[config.mk]
export PLATFORM = asap7
export DESIGN_NAME = rst_seq_sonata
export DESIGN_NICKNAME = d
export VERILOG_FILES = /design/src/rtl/rst_seq_sonata.sv
export SDC_FILE = /design/constraint.sdc
export NUM_CORES = 1
export LEC_CHECK = 0
export ABC_AREA = 0
export BUFFER_PORTS_ARGS = -buffer_cell BUFx2_ASAP7_75t_R
export CAP_MARGIN = 20
export CORE_MARGIN = 3
export CORE_UTILIZATION = 30
export CORNER = WC
export DETAILED_ROUTE_END_ITERATION = 6
export PLACE_DENSITY_LB_ADDON = 0.08
export REMOVE_ABC_BUFFERS = 1
export SKIP_CTS_REPAIR_TIMING = 1
export SLEW_MARGIN = 20
export SYNTH_ARGS = -nofsm -noshare
export SYNTH_HDL_FRONTEND = slang
export SYNTH_SLANG_ARGS = --single-unit
[constraint.sdc]
# times in ps, capacitances in fF
create_clock -name clk_i -period 1100 [get_ports clk_i]
set_input_delay 110 -clock clk_i [delete_from_list [all_inputs] [get_ports clk_i]]
set_output_delay 110 -clock clk_i [all_outputs]
set_load 0.5 [all_outputs]
[src/rtl/rst_seq_sonata.sv]
// Staged reset sequencer: waits for a stable PLL lock, holds both resets, then
// releases the peripheral domain ahead of the core domain. Aborts restart the sequence.
module rst_seq_sonata #(
    parameter int SyncStages       = 2,
    parameter int LockStableCycles = 1024,
    parameter int ResetHoldCycles  = 16,
    parameter int StageGapCycles   = 8
) (
    input  logic       clk_i,
    input  logic       rst_i,
    input  logic       pll_locked_i,
    input  logic       ext_rst_req_i,
    input  logic       sw_rst_req_i,
    output logic       rst_periph_o,
    output logic       rst_core_o,
    output logic       ready_o,
    output logic [1:0] rst_cause_o,
    output logic [7:0] lock_lost_cnt_o
);

    localparam int MaxA   = (LockStableCycles > ResetHoldCycles) ? LockStableCycles : ResetHoldCycles;
    localparam int MaxCnt = (MaxA > StageGapCycles) ? MaxA : StageGapCycles;
    localparam int CntW   = $clog2(MaxCnt + 1);

    localparam logic [CntW-1:0] LockLast = CntW'(LockStableCycles - 1);
    localparam logic [CntW-1:0] HoldLast = CntW'(ResetHoldCycles - 1);
    localparam logic [CntW-1:0] GapLast  = CntW'(StageGapCycles - 1);

    typedef enum logic [1:0] {WAIT_LOCK, HOLD, REL_PERIPH, RUN} state_e;

    state_e            state_q, state_d;
    logic [CntW-1:0]   cnt_q, cnt_d;
    logic [1:0]        cause_q, cause_d;
    logic [7:0]        lost_q;
    logic              periph_q, periph_d;
    logic              core_q, core_d;
    logic              ready_q, ready_d;
    logic [SyncStages-1:0] lock_sync_q, ext_sync_q;
    logic              lock_prev_q;
    logic              lock_s, ext_s;

    assign lock_s = lock_sync_q[SyncStages-1];
    assign ext_s  = ext_sync_q[SyncStages-1];

    always_ff @(posedge clk_i) begin
        if (rst_i) begin
            lock_sync_q <= '0;
            ext_sync_q  <= '0;
            lock_prev_q <= 1'b0;
            lost_q      <= 8'd0;
        end else begin
            lock_sync_q <= {lock_sync_q[SyncStages-2:0], pll_locked_i};
            ext_sync_q  <= {ext_sync_q[SyncStages-2:0], ext_rst_req_i};
            lock_prev_q <= lock_s;
            if (lock_prev_q && !lock_s && lost_q != 8'hFF)
                lost_q <= lost_q + 8'd1;
        end
    end

    // State register; the reset outputs are registered from the next state
    always_ff @(posedge clk_i) begin
        if (rst_i) begin
            state_q  <= WAIT_LOCK;
            cnt_q    <= '0;
            cause_q  <= 2'd0;
            periph_q <= 1'b1;
            core_q   <= 1'b1;
            ready_q  <= 1'b0;
        end else begin
            state_q  <= state_d;
            cnt_q    <= cnt_d;
            cause_q  <= cause_d;
            periph_q <= periph_d;
            core_q   <= core_d;
            ready_q  <= ready_d;
        end
    end

    always_comb begin
        state_d = state_q;
        cnt_d   = cnt_q;
        cause_d = cause_q;
        if (state_q != WAIT_LOCK && !lock_s) begin
            state_d = WAIT_LOCK;
            cnt_d   = '0;
            cause_d = 2'd1;
        end else if ((state_q == REL_PERIPH || state_q == RUN) && ext_s) begin
            state_d = HOLD;
            cnt_d   = '0;
            cause_d = 2'd2;
        end else if (state_q == RUN && sw_rst_req_i) begin
            state_d = HOLD;
            cnt_d   = '0;
            cause_d = 2'd3;
        end else begin
            case (state_q)
                WAIT_LOCK: begin
                    if (!lock_s || ext_s) begin
                        cnt_d = '0;
                    end else if (cnt_q == LockLast) begin
                        state_d = HOLD;
                        cnt_d   = '0;
                    end else begin
                        cnt_d = cnt_q + CntW'(1);
                    end
                end
                HOLD: begin
                    // button still held here simply restarts the hold window
                    if (ext_s) begin
                        cnt_d = '0;
                    end else if (cnt_q == HoldLast) begin
                        state_d = REL_PERIPH;
                        cnt_d   = '0;
                    end else begin
                        cnt_d = cnt_q + CntW'(1);
                    end
                end
                REL_PERIPH: begin
                    if (cnt_q == GapLast) begin
                        state_d = RUN;
                        cnt_d   = '0;
                    end else begin
                        cnt_d = cnt_q + CntW'(1);
                    end
                end
                default: cnt_d = '0;
            endcase
        end
    end

    always_comb begin
        periph_d = (state_d == WAIT_LOCK) || (state_d == HOLD);
        core_d   = (state_d != RUN);
        ready_d  = (state_d == RUN);
    end

    assign rst_periph_o    = periph_q;
    assign rst_core_o      = core_q;
    assign ready_o         = ready_q;
    assign rst_cause_o     = cause_q;
    assign lock_lost_cnt_o = lost_q;

endmodule

==> flow_summary.yaml, run 1 <==
timing:
  tightest_slew_ps: 119.3
  grt_setup_unrepaired: "false"
  setup_tns_ps: 0
  skew_ps: 9.395
  finalSetupViolations: 0
  fin_crit_sh: 0.3778
  period_minus_slack_ps: 415.6
  hold_slack_ps: 51.81
  relSlewSlack: 0.6273
  slew_violations: 0
  fmax_mhz: 2406
  hold_viol: 0
worst_setup_path:
  crit_family: "simple AND/OR/NAND/NOR gates"
  cp-end-kind: "flop"
  required_ps: 1175
  cp_max_fo: 8
  critPathLaunch: "cnt_q[0]$_SDFF_PP0_"
  cp-start-kind: "flop"
  crit_chain: "OR4x1 > OR3x2 > OA21x2 > AO21x2 > AND4x2"
  crit_type: "reg2reg"
  crit_slowest_cell: "DFFHQNx1"
  worstReg2RegStart: "cnt_q[0]$_SDFF_PP0_"
  slowest_delay_ps: 110
  worst-path-buf-inv: 0
  crit_arrival_ps: 491
layout:
  post-route-util: 0.3574
  num_antenna_cells: 0
  nets: 187
  area_growth_pct: 14.33
  drive_gt1_frac: 0.3115
  mostFrequentLayoutCell: "DFFHQNx1"
  final_cell_mix: "DFFHQNx1, INVx1, BUFx2"
synthesis:
  synth_xor_area_frac: 0.02355
  synthTopCellsByArea: "DFFHQNx1, INVx1, NAND2x1"
  yosysSeqAreaShare: 0.4294
  synth_comb_area_leader: "simple AND/OR/NAND/NOR gates"
  synthAdderAreaFrac: 0
  synth_compound_area_frac: 0.1274
  yosysWarnings: 1
  yosysTopAreaCell: "DFFHQNx1"
  ys_seq_elements: 31
  synthDistinctLibCells: 31
  postSynthCellCount: 166
  avgSynthCellArea_um2: 0.1268
  yosys.area_share.simple: 0.3296
  synth_top_area_frac: 0.4294
  synthesis.area_um2: 21.05
route:
  wirelength_um: 393
  vias: 1378
  ant_nets: 0
  drc: 0
  wl_per_cell_um: 1.617
  vias_per_cell: 5.671
  drtIter0Drc: 42
  dr.pass1.iters: 2
floorplanning:
  start_util: 0.3126
  die_h_um: 14.38
  die_w_um: 14.38
  core_um2: 67.36
  die_area_um2: 206.7
  io_pins: 18
  fp-row-count: 30
power_and_ir_drop:
  clkPwrFrac: 0.377
  peakVddDrop_uv: 318.4
  power_density_nw_per_um2: 1893
  p_seq_frac: 0.584
  p_sw_mw: 0.01092
  p_leak_nw: 309.9
  comb_power_share: 0.040
  intPower_mw: 0.03434
  power.switching_fraction: 0.2396
clocking:
  clockBufferDepth: 2
  clockRootBuffer: "BUFx2"
  clk_latency_ps: 78
  clock_sinks: 31
  clk_pin_slew_ps: 54
  h-tree-depth: 2
  cts_buffers: 5
  cts_tree: "built"
run:
  maxCapViolCount: 0
min_path:
  hold_path_class: "in2reg"
  worstHoldStart: "pll_locked_i"
global_routing:
  grt_max_degree: 12
  globalRouteTotalUtil: 0.02397
  grt_pass1_vias: 1372
  grt_pass1_wl_um: 641
  overflow: 0
place:
  place_congestion: 0.5160
  post-dp-hpwl_um: 310.8
  place.port_buffers: 17
run_status:
  status: "complete, no violations"
sequential cells by signal (all words and copies together), names as in the netlist:
register	count
rst_cause_o	2
lock_sync_q	2
ext_sync_q	2
lock_lost_cnt_o	8
lock_prev_q	1
state_q	2
rst_core_o	1
ready_o	1
cnt_q	11
rst_periph_o	1
per-stage QoR:
stage                     instance area, um2  worst slack [ps]  cells  power, mW
final                                  24.07             684.4    243    0.04556
after global routing                   24.07             667.3    243    0.04692
after CTS                              24.07             681.7    243    0.04592
after detailed placement               23.33             687.1    235    0.02958
after global placement                 23.33             693.2    235    0.02956
after floorplan                        20.34             714.1    158    0.02898
layout make-up:
type	count	area, um2
timing repair buffer	17	1.239
multi-input combinational	100	10.12
clock inverter	2	0.1750
sequential	31	9.040
clock buffer	6	0.5686
tap	60	1.750
fill	353	43.29
inverter	27	1.181
power groups by stage:
| stage | clock network (mW) | registers [mW] | logic [mW] |
|---|---|---|---|
| 2_1_floorplan | 0 | 0.0277 | 0.00128 |
| 3_3_place_gp | 0 | 0.0277 | 0.00182 |
| 3_5_place_dp | 0 | 0.0277 | 0.00184 |
| 4_1_cts | 0.0175 | 0.0266 | 0.00185 |
| 5_1_grt | 0.0184 | 0.0266 | 0.00195 |
| 6_report | 0.0172 | 0.0266 | 0.00181 |
path summary, 6_finish.rpt:
path                                to  cells after the start  slack, ps
max                cnt_q[9]$_SDFF_PP0_                      5        684
min          lock_sync_q[0]$_SDFF_PP0_                      2         52
max reg2reg        cnt_q[9]$_SDFF_PP0_                      5        684
min reg2reg   ext_sync_q[1]$_SDFF_PP0_                      1         64
cell usage after synthesis (all sizes together):
library cell,number
INV,27
NOR2,6
AO211,1
XOR2,2
OR4,4
AOI211,1
OA21,3
OA211,3
BUF,8
OR5,1
AND2,6
AND4,11
AND5,2
AO32,1
DFFHQN,31
OR2,6
NAND2,12
AOI21,4
AO21,9
OR3,12
AND3,12
OAI21,2
NAND3,1
XNOR2,1
metal layers:
layer | vias to the layer above | track usage | wire length, um
M3 | 46 | 0.04582 | 182
M5 | 0 | 0.009152 | 13
M6 | 0 | 0 | 0
M7 | - | 0 | 0
M4 | 15 | 0.01520 | 36
M2 | 730 | 0.04710 | 161
M1 | 587 | - | -
cells by family after synthesis:
logic type                Yosys count
buffers and inverters              35
xor gates and xnor gates            3
and+or+nand+nor                    73
AOI/OAI and AO/OA                  24
DFF                                31
Note: power is estimated with default switching activity, not from simulation.
==> run 2, diff against run 1 <==
clock period = 430 ps   (was 1100 ps; I/O delays follow)
==> run 2 against run 1 <==
  * First-iteration DRC count increased by 9.5%
  * Clock power increased to 4.5 times the previous value
  * Via count increased by 1.9%
  * Clock skew decreased by 0.059 ps
  * Non-clock buffer count increased by 9
==> flow_summary.yaml, run 2 (synthesis results as in run 1) <==
timing:
  slew_violations: 0
  tightest_slew_ps: 119.6
  setup_tns_ps: 0
  period_minus_slack_ps: 405.4
  relSlewSlack: 0.6263
  skew_ps: 9.336
  fmax_mhz: 2466
  hold_viol: 0
  finalSetupViolations: 0
  grt_setup_unrepaired: "false"
  fin_crit_sh: 0.9429
layout:
  area_growth_pct: 20.77
  final_cell_mix: "BUFx2, DFFHQNx1, INVx1"
  ff_latch_area_um2: 9.040
  largest_reg_flops: 11
  nFillCells: 334
  drive_gt1_frac: 0.3438
  nets: 196
  top_register: "cnt_q"
  num_antenna_cells: 0
  multi_input_area_um2: 10.12
worst_setup_path:
  crit_slowest_cell: "DFFHQNx1"
  cp-start-kind: "flop"
  required_ps: 484
  worst-path-buf-inv: 1
  worstReg2RegStart: "state_q[1]$_SDFF_PP0_"
  cp_num_cells: 5
  cp_max_fo: 11
  r2r.worst_path.cells: 5
  crit_chain: "INVx1 > AND2x2 > NOR2x1 > AND3x1 > AO32x1"
  slowest_delay_ps: 128
  crit_type: "reg2reg"
  critPathLaunch: "state_q[1]$_SDFF_PP0_"
  cp-end-kind: "flop"
  crit_arrival_ps: 459
  crit_family: "simple AND/OR/NAND/NOR gates"
power_and_ir_drop:
  p_leak_nw: 338.8
  peakVddDrop_uv: 2205
  power_density_nw_per_um2: 5926
  p_total_mw: 0.1507
floorplanning:
  core_um2: 67.36
  io_pins: 18
  die_w_um: 14.38
  die_h_um: 14.38
  fp-row-count: 30
  start_util: 0.3126
  die_area_um2: 206.7
clocking:
  clockRootBuffer: "BUFx2"
  clockBufferDepth: 2
  clk_latency_ps: 77
  clock_sinks: 31
  h-tree-depth: 2
  clk_pin_slew_ps: 54
  cts_tree: "built"
  cts_buffers: 5
route:
  top_layer: "M5"
  wl_m3_um: 178
  vias_per_cell: 5.571
  wl_m4_um: 31
  wl_m2_um: 169
  drc: 0
  dr.pass1.iters: 2
  ant_nets: 0
  wl_per_cell_um: 1.571
  drtIter0Drc: 46
  wirelength_um: 396
  vias: 1404
global_routing:
  grt_max_degree: 12
  overflow: 0
  grt_pass1_wl_um: 648
  grt_pass1_vias: 1384
  globalRouteTotalUtil: 0.02397
min_path:
  worstHoldStart: "pll_locked_i"
  hold_path_class: "in2reg"
  min_path_cells: 3
place:
  place_congestion: 0.5459
  post-dp-hpwl_um: 320.2
  place.port_buffers: 17
run:
  maxCapViolCount: 0
run_status:
  status: "complete, no violations"
[run 2: worst min-delay path, cell delays in order]
cell and delay, ps:
BUFx2 23, BUFx2 26, AND2x2 27
[run 2: area by class of cell]
type	count	area share
multi-input combinational	100	0.3979
inverter	27	0.04644
clock buffer	8	0.05677
tap	60	0.06881
sequential	31	0.3555
timing repair buffer	26	0.07454
[run 2: worst paths after layout]
path / end / slack, ps
max reg2reg: cnt_q[10]$_SDFF_PP0_ / 25
min: lock_sync_q[0]$_SDFF_PP0_ / 12
min reg2reg: ext_sync_q[1]$_SDFF_PP0_ / 72
max: cnt_q[10]$_SDFF_PP0_ / 25
[run 2: power breakdown]
| group | leakage [nW] | switching, mW | internal (mW) |
|---|---|---|---|
| sequential | 80.6 | 0.000576 | 0.0672 |
| combinational | 229 | 0.00254 | 0.00203 |
| clock | 28.8 | 0.0247 | 0.0533 |
[run 2: metrics by stage]
| stage | std cells | utilization | hold WS [ps] | instance area (um2) | worst slack, ps |
|---|---|---|---|---|---|
| after floorplan | 158 | - | 34.32 | 20.34 | 44.09 |
| after global placement | 241 | 0.3528 | 72.52 | 23.77 | 45.02 |
| after detailed placement | 241 | 0.3528 | 72.08 | 23.77 | 36.50 |
| after CTS | 249 | 0.3742 | -16.74 | 25.21 | 25.05 |
| after global routing | 252 | 0.3775 | 6.320 | 25.43 | 6.969 |
| final | 252 | 0.3775 | 12.28 | 25.43 | 24.56 |
[run 2: layer usage]
metal | track usage | vias up
M4 | 0.01483 | 12
M6 | 0 | 0
M3 | 0.04353 | 39
M1 | - | 607
M7 | 0 | -
M5 | 0.01030 | 0
M2 | 0.04906 | 746
